**src/rtl/calc_pkg.sv**
```systemverilog
// Shared definitions for the calculator sequencer: states, key codes,
// ALU op encoding and datapath widths.
package calc_pkg;

  localparam int OPND_W = 9;
  localparam int RES_W  = 19;
  localparam logic [OPND_W-1:0] OPND_MAX = 9'd511;

  typedef enum logic [2:0] {
    ST_IDLE     = 3'd0,
    ST_OPA      = 3'd1,
    ST_OPERATOR = 3'd2,
    ST_OPB      = 3'd3,
    ST_EXEC     = 3'd4,
    ST_WAIT     = 3'd5,
    ST_RESULT   = 3'd6,
    ST_ERROR    = 3'd7
  } state_e;

  localparam logic [3:0] KEY_ADD = 4'd10;
  localparam logic [3:0] KEY_SUB = 4'd11;
  localparam logic [3:0] KEY_MUL = 4'd12;
  localparam logic [3:0] KEY_DIV = 4'd13;
  localparam logic [3:0] KEY_EQ  = 4'd14;
  localparam logic [3:0] KEY_CLR = 4'd15;

  typedef enum logic [1:0] {
    OP_ADD = 2'd0,
    OP_SUB = 2'd1,
    OP_MUL = 2'd2,
    OP_DIV = 2'd3
  } op_e;

  // Operator keys 10..13 map in order onto op codes 0..3.
  function automatic logic [1:0] key_to_op(input logic [3:0] code);
    return 2'(code - KEY_ADD);
  endfunction

endpackage

```
**src/rtl/operand_accumulator.sv**
```systemverilog
// One decimal operand register: clear, parallel load, or shift-in of a
// decimal digit (x10 + d). A digit that would push the value past 511 is
// discarded and the register keeps its old value.
module operand_accumulator
  import calc_pkg::*;
(
  input  logic              clk,
  input  logic              reset,
  input  logic              clear,
  input  logic              load,
  input  logic [OPND_W-1:0] load_val,
  input  logic              accum,
  input  logic [3:0]        digit,
  output logic [OPND_W-1:0] value
);

  // 511*10+9 = 5119 fits in 13 bits, so the bound test sees the true value.
  logic [12:0] acc_next;
  assign acc_next = 13'(value) * 13'd10 + 13'(digit);

  // Operand register; clear beats load beats accumulate.
  always_ff @(posedge clk or negedge reset) begin
    if (!reset)                                 value <= '0;
    else if (clear)                             value <= '0;
    else if (load)                              value <= load_val;
    else if (accum && acc_next <= 13'(OPND_MAX)) value <= acc_next[OPND_W-1:0];
  end

endmodule

```
**src/rtl/calc_sequencer.sv**
```systemverilog
// Calculator control sequencer: assembles keypad digits into two operands,
// latches the operator, launches the ALU with a start/done handshake,
// holds the result and lets a new operation chain onto it.
module calc_sequencer
  import calc_pkg::*;
#(
  parameter int TIMEOUT_CYCLES = 255
) (
  input  logic        clk,
  input  logic        reset,
  input  logic        key_valid,
  input  logic [3:0]  key_code,
  output logic        key_ready,
  output logic [8:0]  OperandA,
  output logic [8:0]  OperandB,
  output logic [1:0]  alu_op,
  output logic        alu_start,
  input  logic        alu_done,
  input  logic [18:0] alu_result,
  output logic [18:0] result,
  output logic        result_valid,
  output logic        error,
  output logic [2:0]  state
);

  localparam logic [2:0] S_IDLE     = ST_IDLE;
  localparam logic [2:0] S_OPA      = ST_OPA;
  localparam logic [2:0] S_OPERATOR = ST_OPERATOR;
  localparam logic [2:0] S_OPB      = ST_OPB;
  localparam logic [2:0] S_EXEC     = ST_EXEC;
  localparam logic [2:0] S_WAIT     = ST_WAIT;
  localparam logic [2:0] S_RESULT   = ST_RESULT;
  localparam logic [2:0] S_ERROR    = ST_ERROR;

  logic [2:0] nxt_state;
  logic [7:0] tmo_cnt;
  logic       pend_vld;
  logic [1:0] pend_op;

  logic       is_clr, is_dig, is_op, is_eq;
  logic [1:0] key_op, eff_op;
  logic       div0, tmo_hit, res_ok;

  logic       a_clr, a_ld, a_acc, b_clr, b_ld, b_acc;
  logic [8:0] a_ldv;
  logic       op_ld, res_ld, pend_set, pend_clr;

  assign key_ready    = (state != S_EXEC) && (state != S_WAIT);
  assign result_valid = (state == S_RESULT);
  assign error        = (state == S_ERROR);

  // Clear bypasses key_ready so the user can always abort.
  assign is_clr = key_valid && (key_code == KEY_CLR);
  assign is_dig = key_valid && key_ready && (key_code <= 4'd9);
  assign is_op  = key_valid && key_ready && (key_code >= KEY_ADD) && (key_code <= KEY_DIV);
  assign is_eq  = key_valid && key_ready && (key_code == KEY_EQ);
  assign key_op = key_to_op(key_code);
  // A pending chained operator stands in for a real key while in RESULT.
  assign eff_op = pend_vld ? pend_op : key_op;

  assign div0      = (alu_op == OP_DIV) && (OperandB == '0);
  assign alu_start = (state == S_EXEC) && !div0;
  assign tmo_hit   = (tmo_cnt == 8'(TIMEOUT_CYCLES - 1));
  assign res_ok    = (result[18:9] == '0);

  // Next-state and datapath control decode.
  always_comb begin
    nxt_state = state;
    a_clr = 1'b0; a_ld = 1'b0; a_acc = 1'b0; a_ldv = {5'b0, key_code};
    b_clr = 1'b0; b_ld = 1'b0; b_acc = 1'b0;
    op_ld = 1'b0; res_ld = 1'b0; pend_set = 1'b0; pend_clr = 1'b0;
    if (is_clr) begin
      nxt_state = S_IDLE;
      a_clr = 1'b1; b_clr = 1'b1; pend_clr = 1'b1;
    end else begin
      case (state)
        S_IDLE:
          if (is_dig) begin a_ld = 1'b1; nxt_state = S_OPA; end
        S_OPA:
          if (is_dig)     a_acc = 1'b1;
          else if (is_op) begin op_ld = 1'b1; nxt_state = S_OPERATOR; end
        S_OPERATOR:
          if (is_op)       op_ld = 1'b1;
          else if (is_dig) begin b_ld = 1'b1; nxt_state = S_OPB; end
        S_OPB:
          if (is_dig)     b_acc = 1'b1;
          else if (is_eq) nxt_state = S_EXEC;
          else if (is_op) begin pend_set = 1'b1; nxt_state = S_EXEC; end
        S_EXEC:
          nxt_state = div0 ? S_ERROR : S_WAIT;
        S_WAIT:
          if (alu_done)     begin res_ld = 1'b1; nxt_state = S_RESULT; end
          else if (tmo_hit) nxt_state = S_ERROR;
        S_RESULT:
          if (pend_vld || is_op) begin
            pend_clr = 1'b1;
            if (res_ok) begin
              a_ld = 1'b1; a_ldv = result[8:0]; b_clr = 1'b1; op_ld = 1'b1;
              nxt_state = S_OPERATOR;
            end else begin
              nxt_state = S_ERROR;
            end
          end else if (is_dig) begin
            a_ld = 1'b1; b_clr = 1'b1; nxt_state = S_OPA;
          end
        default: ;
      endcase
    end
  end

  // State, op, result, chained-op and timeout registers.
  always_ff @(posedge clk or negedge reset) begin
    if (!reset) begin
      state    <= S_IDLE;
      alu_op   <= '0;
      result   <= '0;
      pend_vld <= 1'b0;
      pend_op  <= '0;
      tmo_cnt  <= '0;
    end else begin
      state <= nxt_state;
      if (is_clr)     alu_op <= '0;
      else if (op_ld) alu_op <= eff_op;
      if (is_clr)      result <= '0;
      else if (res_ld) result <= alu_result;
      if (pend_clr)      pend_vld <= 1'b0;
      else if (pend_set) begin pend_vld <= 1'b1; pend_op <= key_op; end
      if (state == S_EXEC)      tmo_cnt <= '0;
      else if (state == S_WAIT) tmo_cnt <= tmo_cnt + 8'd1;
    end
  end

  operand_accumulator u_opa (
    .clk(clk), .reset(reset), .clear(a_clr), .load(a_ld), .load_val(a_ldv),
    .accum(a_acc), .digit(key_code), .value(OperandA)
  );

  operand_accumulator u_opb (
    .clk(clk), .reset(reset), .clear(b_clr), .load(b_ld), .load_val({5'b0, key_code}),
    .accum(b_acc), .digit(key_code), .value(OperandB)
  );

endmodule

```
**config.mk**
```make
export PLATFORM = ihp-sg13g2
export DESIGN_NAME = calc_sequencer
export DESIGN_NICKNAME = d
export VERILOG_FILES = /design/src/rtl/calc_pkg.sv /design/src/rtl/operand_accumulator.sv /design/src/rtl/calc_sequencer.sv
export SDC_FILE = /design/constraint.sdc
export NUM_CORES = 1
export LEC_CHECK = 0
export CORE_ASPECT_RATIO = 1.75
export CORE_MARGIN = 20
export CORE_UTILIZATION = 56
export CTS_CLUSTER_DIAMETER = 200
export DETAILED_ROUTE_END_ITERATION = 8
export DONT_BUFFER_PORTS = 1
export PLACE_DENSITY_LB_ADDON = 0.12
export SETUP_SLACK_MARGIN = 0.05
export SKIP_LAST_GASP = 1
export SYNTH_ARGS = -nofsm -noshare
export SYNTH_HDL_FRONTEND = slang
export SYNTH_HIERARCHICAL = 1
export SYNTH_SLANG_ARGS = --single-unit
```
**constraint.sdc**
```tcl
create_clock -name clk -period 1.6 [get_ports clk]
set_input_delay 0.08 -clock clk [delete_from_list [all_inputs] [get_ports clk]]
set_output_delay 0.08 -clock clk [all_outputs]
set_load 0.02 [all_outputs]
```
# == After elaboration in Yosys (flattened, before gate mapping) ==
# Cells that the tools add are included.
# op_classes
add_sub_neg,4
mul,2
magnitude_cmp,5
eq_ne,20
mux,64
bitwise_logic,1
n_reduce_logical,25
# op_table
cell,count
2-to-1 mux 9 bit,10
2-to-1 mux 3 bit,13
2-to-1 mux 19 bit,2
2-to-1 mux 1 bit,30
adder 13 x 4 -> 13 bit,2
"<= comparator 13 x 9 -> 1 bit, second input constant",2
"multiplier 9 x 3 -> 12 bit, second input constant",2
"inequality test 3 bit, second input constant",7
one-hot mux 3 bit (7 select lines),1
2-to-1 mux 8 bit,2
"equality test 3 bit, second input constant",4
logical AND 1 bit,11
zero test 10 bit,1
zero test 9 bit,1
"adder 8 x 1 -> 8 bit, second input constant",1
"equality test 4 bit, second input constant",2
"equality test 8 bit, second input constant",1
"<= comparator 4 bit, second input constant",2
2-to-1 mux 2 bit,4
"inequality test 4 bit, second input constant",2
AND reduction 8 bit,1
nonzero test 2 bit,4
nonzero test 8 bit,1
"equality test 3 x 2 -> 1 bit, second input constant",2
other kinds (12),13
# word_totals
reg_bits,53
in_bits,27
output_inout_bits,46
word_cells,129

# == Logic depth before layout (Yosys ltp) ==
# depth
ltp_word,12
depth_mapped,12
mapped_depth_nobuf,10

# == Cells and area by module ==
# The synthesis kept the hierarchy.
# by_module_without_submodules
mod,instances,cells_per_inst,area_per_inst_um2,seq_area_each_um2
calc_sequencer,1,257,3821.0,1714.6
operand_accumulator (u_opa),1,212,2630.7,440.9
operand_accumulator (u_opb),1,158,2037.4,440.9

# == Worst setup path after synthesis ==
# No wires, ideal clock.
# synth_path
path_type,register to register
from,register u_opa.value[3]
to,register u_opa.value[0]
setup_time_ps,122
t_arrival_ps,1563
required_ps,1478
slack_ps,-84
stages_incl_launch_ff,11
synth_period_minus_slack_ps,1684
path_cell_list,dfrbpq_1 buf_16 nor2b_2 a221oi_1 or3_1 a221oi_1 xor2_1 nor4_2 buf_8 mux2_1 a21oi_2
# synth_between
elab_chain_cells,5
# synth_rtl
element,line_no,rtl
from (decl),operand_accumulator.sv:14,output logic [OPND_W-1:0] value
from (signal assigned),operand_accumulator.sv:25,else if (load) value <= load_val;
from (signal assigned),operand_accumulator.sv:26,else if (accum && acc_next <= 13'(OPND_MAX)) value <= acc_next[OPND_W-1:0];
multiplier 9 x 3 -> 12 bit,operand_accumulator.sv:19,assign acc_next = 13'(value) * 13'd10 + 13'(digit);
adder 13 x 4 -> 13 bit,operand_accumulator.sv:19,
<= comparator 13 x 9 -> 1 bit,operand_accumulator.sv:26,
logical AND 1 bit,operand_accumulator.sv:26,
nonzero test 3 bit (no source line),--,
# Every way passes these cells.
# A chain may end at the register's enable or synchronous reset.

# == Worst setup path after layout ==
# layout_path
from,register u_opa.value[1]
to,register u_opa.value[4]
# layout_between
elab_chain_cells,5
elab_cells_between_ends,8
cone_classes,add/sub: 1; mul: 1; order compare: 1; mux: 3; reduce/logical: 2
# layout_rtl
element,line_no
multiplier 9 x 3 -> 12 bit *,operand_accumulator.sv:19
adder 13 x 4 -> 13 bit *,operand_accumulator.sv:19
<= comparator 13 x 9 -> 1 bit or 2-to-1 mux 9 bit (tied branches),operand_accumulator.sv:26
logical AND 1 bit or 2-to-1 mux 9 bit (tied branches),"operand_accumulator.sv:26, operand_accumulator.sv:25"
nonzero test 3 bit (no source line) or 2-to-1 mux 9 bit (tied branches),--
# Mark *: on every way between the ends. The rest lies on a longest branch, timed or not. The select of a mux whose other input is x is not followed.

==> flow_metrics.py <==
metrics = {
    "run_status": {
        "status": "complete, but fails checks",
        "violations": "negative setup slack",
    },
    "timing": {
        "drv_fanout": 0,
        "rsz0062_at_grt": "yes",
        "finalCriticalPeriod_ns": 1.70,
        "timing.final.crit_share_pct": 106,
        "final-hold-violation-count": 0,
        "tightestPinTransition_ns": 0.222,
        "slew_headroom_pct": 91.1,
        "setup_viol": 8,
        "finClkSkew_ns": 0.00192,
        "max_freq_mhz": 589,
        "post-route-worst-setup-slack_ns": -0.0982,
        "finalMaxSlewViolations": 0,
    },
    "critical_path": {
        "reg2reg_to": "u_opa/value[4]$_DFFE_PN0P_",
        "path_max_fanout": 8,
        "cp-end-kind": "flip-flop",
        "cp-start-kind": "flip-flop",
        "worst-r2r-cell-count": 13,
        "crit_type": "reg -> reg",
        "crit_arrival_ns": 1.74,
        "required_ns": 1.64,
        "crit_start": "u_opa/value[1]$_DFFE_PN0P_",
        "rrSetupSlack_ns": -0.1,
        "timing.rr.start": "u_opa/value[1]$_DFFE_PN0P_",
    },
    "synthesis": {
        "synthTopCellsByArea": "dfrbpq_1, nand2_1, a21oi_1, o21ai_1, xnor2_1",
        "synth-seq-cells": 53,
        "avgSynthCellArea_sq_um": 13.5,
        "ys_warn_count": 5,
        "synth_top_area_cell": "dfrbpq_1",
        "syn-cell-area_sq_um": 8490,
        "synth_top_area_share_pct": 30.6,
        "ys_seq_area_share_pct": 30.6,
        "synthCells": 627,
        "yosys.cell_types.count": 39,
    },
    "power_and_ir_drop": {
        "peakVddDrop_uv": 10100,
        "clkPwrFrac_pct": 9.1,
        "seqPwrFrac_pct": 35.2,
        "combPwrFrac_pct": 55.7,
        "swShare_pct": 40.4,
        "p_int_w": 0.00522,
        "power_switching_w": 0.00354,
        "powerDensity_nw_per_um2": 891,
        "leakage_nw": 348,
        "design_power_total_w": 0.00876,
    },
    "floorplan": {
        "core-area_sq_um": 14700,
        "die_w_um": 133,
        "io_pins": 73,
        "rows": 42,
        "initial_core_util_pct": 57.7,
        "tapcell.inserted": 0,
        "die_h_um": 203,
        "dieArea_sq_um": 27000,
    },
    "finish": {
        "area_delta_synth_final_pct": 15.8,
        "fin_nets": 808,
        "drive_gt1_share_pct": 12.0,
        "n_antenna_cell": 0,
        "finish.utilization_pct": 66.8,
        "final_cell_mix": "buf_1, nand2_1, a21oi_1, o21ai_1",
        "instances_no_fill": 786,
        "final_common_cell": "buf_1",
        "fin_area_sq_um": 9830,
    },
    "route": {
        "drtIter0Drc": 425,
        "via_per_inst": 6.64,
        "firstDrtPassIters": 4,
        "routedWlPerCell_um": 27.0,
        "vias": 5218,
        "postRouteAntennaNets": 0,
        "drc": 0,
        "wl_um": 21200,
    },
    "clock_network": {
        "cts-htree-levels": 3,
        "cts-root-buf": "buf_8",
        "clk_latency_ns": 0.18,
        "numCtsBuffers": 9,
        "clk_pin_slew_ns": 0.03,
        "cts.path.max_buffers": 2,
        "cts.sinks": 53,
        "cts_tree": "built",
    },
    "global_route": {
        "grt_pass1_wl_um": 32100,
        "first_global_vias": 4632,
        "grt_use_total_pct": 10.7,
        "antenna_found_initial": 0,
        "grt_max_degree": 54,
        "overflow": 0,
    },
    "placement": {
        "dpl.hpwl_um": 16700,
        "dp_slack_ns": -0.104,
        "portBuffers": 0,
        "numPlacedInstances": 737,
        "placed_cell_area_sq_um": 9040,
        "routabilityCongestion": 0.510,
    },
    "flow_run": {
        "maxCapViolations": 0,
    },
    "hold_path": {
        "min_path_type": "in -> async",
    },
}
## cell usage after synthesis, drive strengths merged
master and n:
a21o 20, a21oi 58, a221oi 13, a22oi 14, and2 23, and3 7, and4 5, buf 41
dfrbpq 53, inv 26, mux2 11, nand2 74, nand2b 18, nand3 29, nand3b 7, nand4 9
nor2 46, nor2b 19, nor3 26, nor4 12, o21ai 47, or2 17, or3 4, or4 5
tielo 1, xnor2 28, xor2 14
## worst max path at each step
stage / to / cells past startpoint
6_report: u_opa/value[4]$_DFFE_PN0P_ / 13
5_1_grt: u_opa/value[5]$_DFFE_PN0P_ / 11
4_1_cts: u_opa/value[4]$_DFFE_PN0P_ / 11
3_5_place_dp: u_opa/value[4]$_DFFE_PN0P_ / 12
3_3_place_gp: u_opa/value[2]$_DFFE_PN0P_ / 10
2_1_floorplan: u_opa/value[0]$_DFFE_PN0P_ / 10
## stage by stage
stage / hold WS, ns / setup TNS [ns]
detailed placement: 0.196 / -0.673
global placement: 0.191 / -0.100
finish: 0.00103 / -0.436
CTS: 0.000792 / -0.102
floorplan: 0.177 / -0.0937
global route: 0.00217 / -1.56
## layout make-up
cell class | instances | area (sq um)
inverter | 26 | 147
fill | 807 | 4880
clock buffer | 13 | 241
clock inverter | 3 | 16.3
multi-input combinational | 506 | 5210
tie | 5 | 36.3
timing repair buffer | 180 | 1570
sequential | 53 | 2610
## kinds of logic after synthesis
kind of cell | share of synthesized area [%]
other cells | 0.0855
mux | 2.37
xor+xnor | 7.18
simple gates | 32.5
flops | 30.6
compound gates | 18.3
buf+inv | 8.98
## what timing repair did
| item | 4_1_cts | 5_1_grt |
|---|---|---|
| hold buffers | 6 | 0 |
| gates resized for setup | 18 | 34 |
| setup buffers | 12 | 17 |
| hold endpoints to repair | 6 | 0 |
| pin swaps | 15 | 31 |
| endpoints found under the setup margin | 15 | 17 |
## critical path, stage by stage, from the launching register on
cell      delay [ns]
dfrbpq_2        0.20
buf_1           0.09
buf_8           0.09
xor2_1          0.16
mux2_1          0.20
o21ai_1         0.05
nand3_1         0.09
buf_4           0.10
nor3_2          0.12
nor4_2          0.07
buf_8           0.10
buf_2           0.08
and3_1          0.08
nor4_2          0.12
## power groups by stage
stage | Clock [W] | Combinational, W | Sequential [W]
after global routing | 0.000854 | 0.00535 | 0.00314
after floorplan | 0 | 0.00315 | 0.00314
final | 0.000796 | 0.00488 | 0.00308
after detailed placement | 0 | 0.00439 | 0.00309
after CTS | 0.000802 | 0.00458 | 0.00309
after global placement | 0 | 0.00430 | 0.00308
## sequential cells by signal, summed over array words and instances, names as in the netlist
signal       count
u_opa/value      9
pend_vld         1
result          19
pend_op          2
tmo_cnt          8
u_opb/value      9
state            3
alu_op           2
## routing by layer
metal   up-vias  global-route usage (%)  routed length [um]
Metal5        -                       0                   0
Metal4        0                    2.37                2660
Metal3      330                    11.3                6740
Metal2     2351                    31.9               11800
Metal1     2537                       -                   -
(Power assumes the default switching activity.)
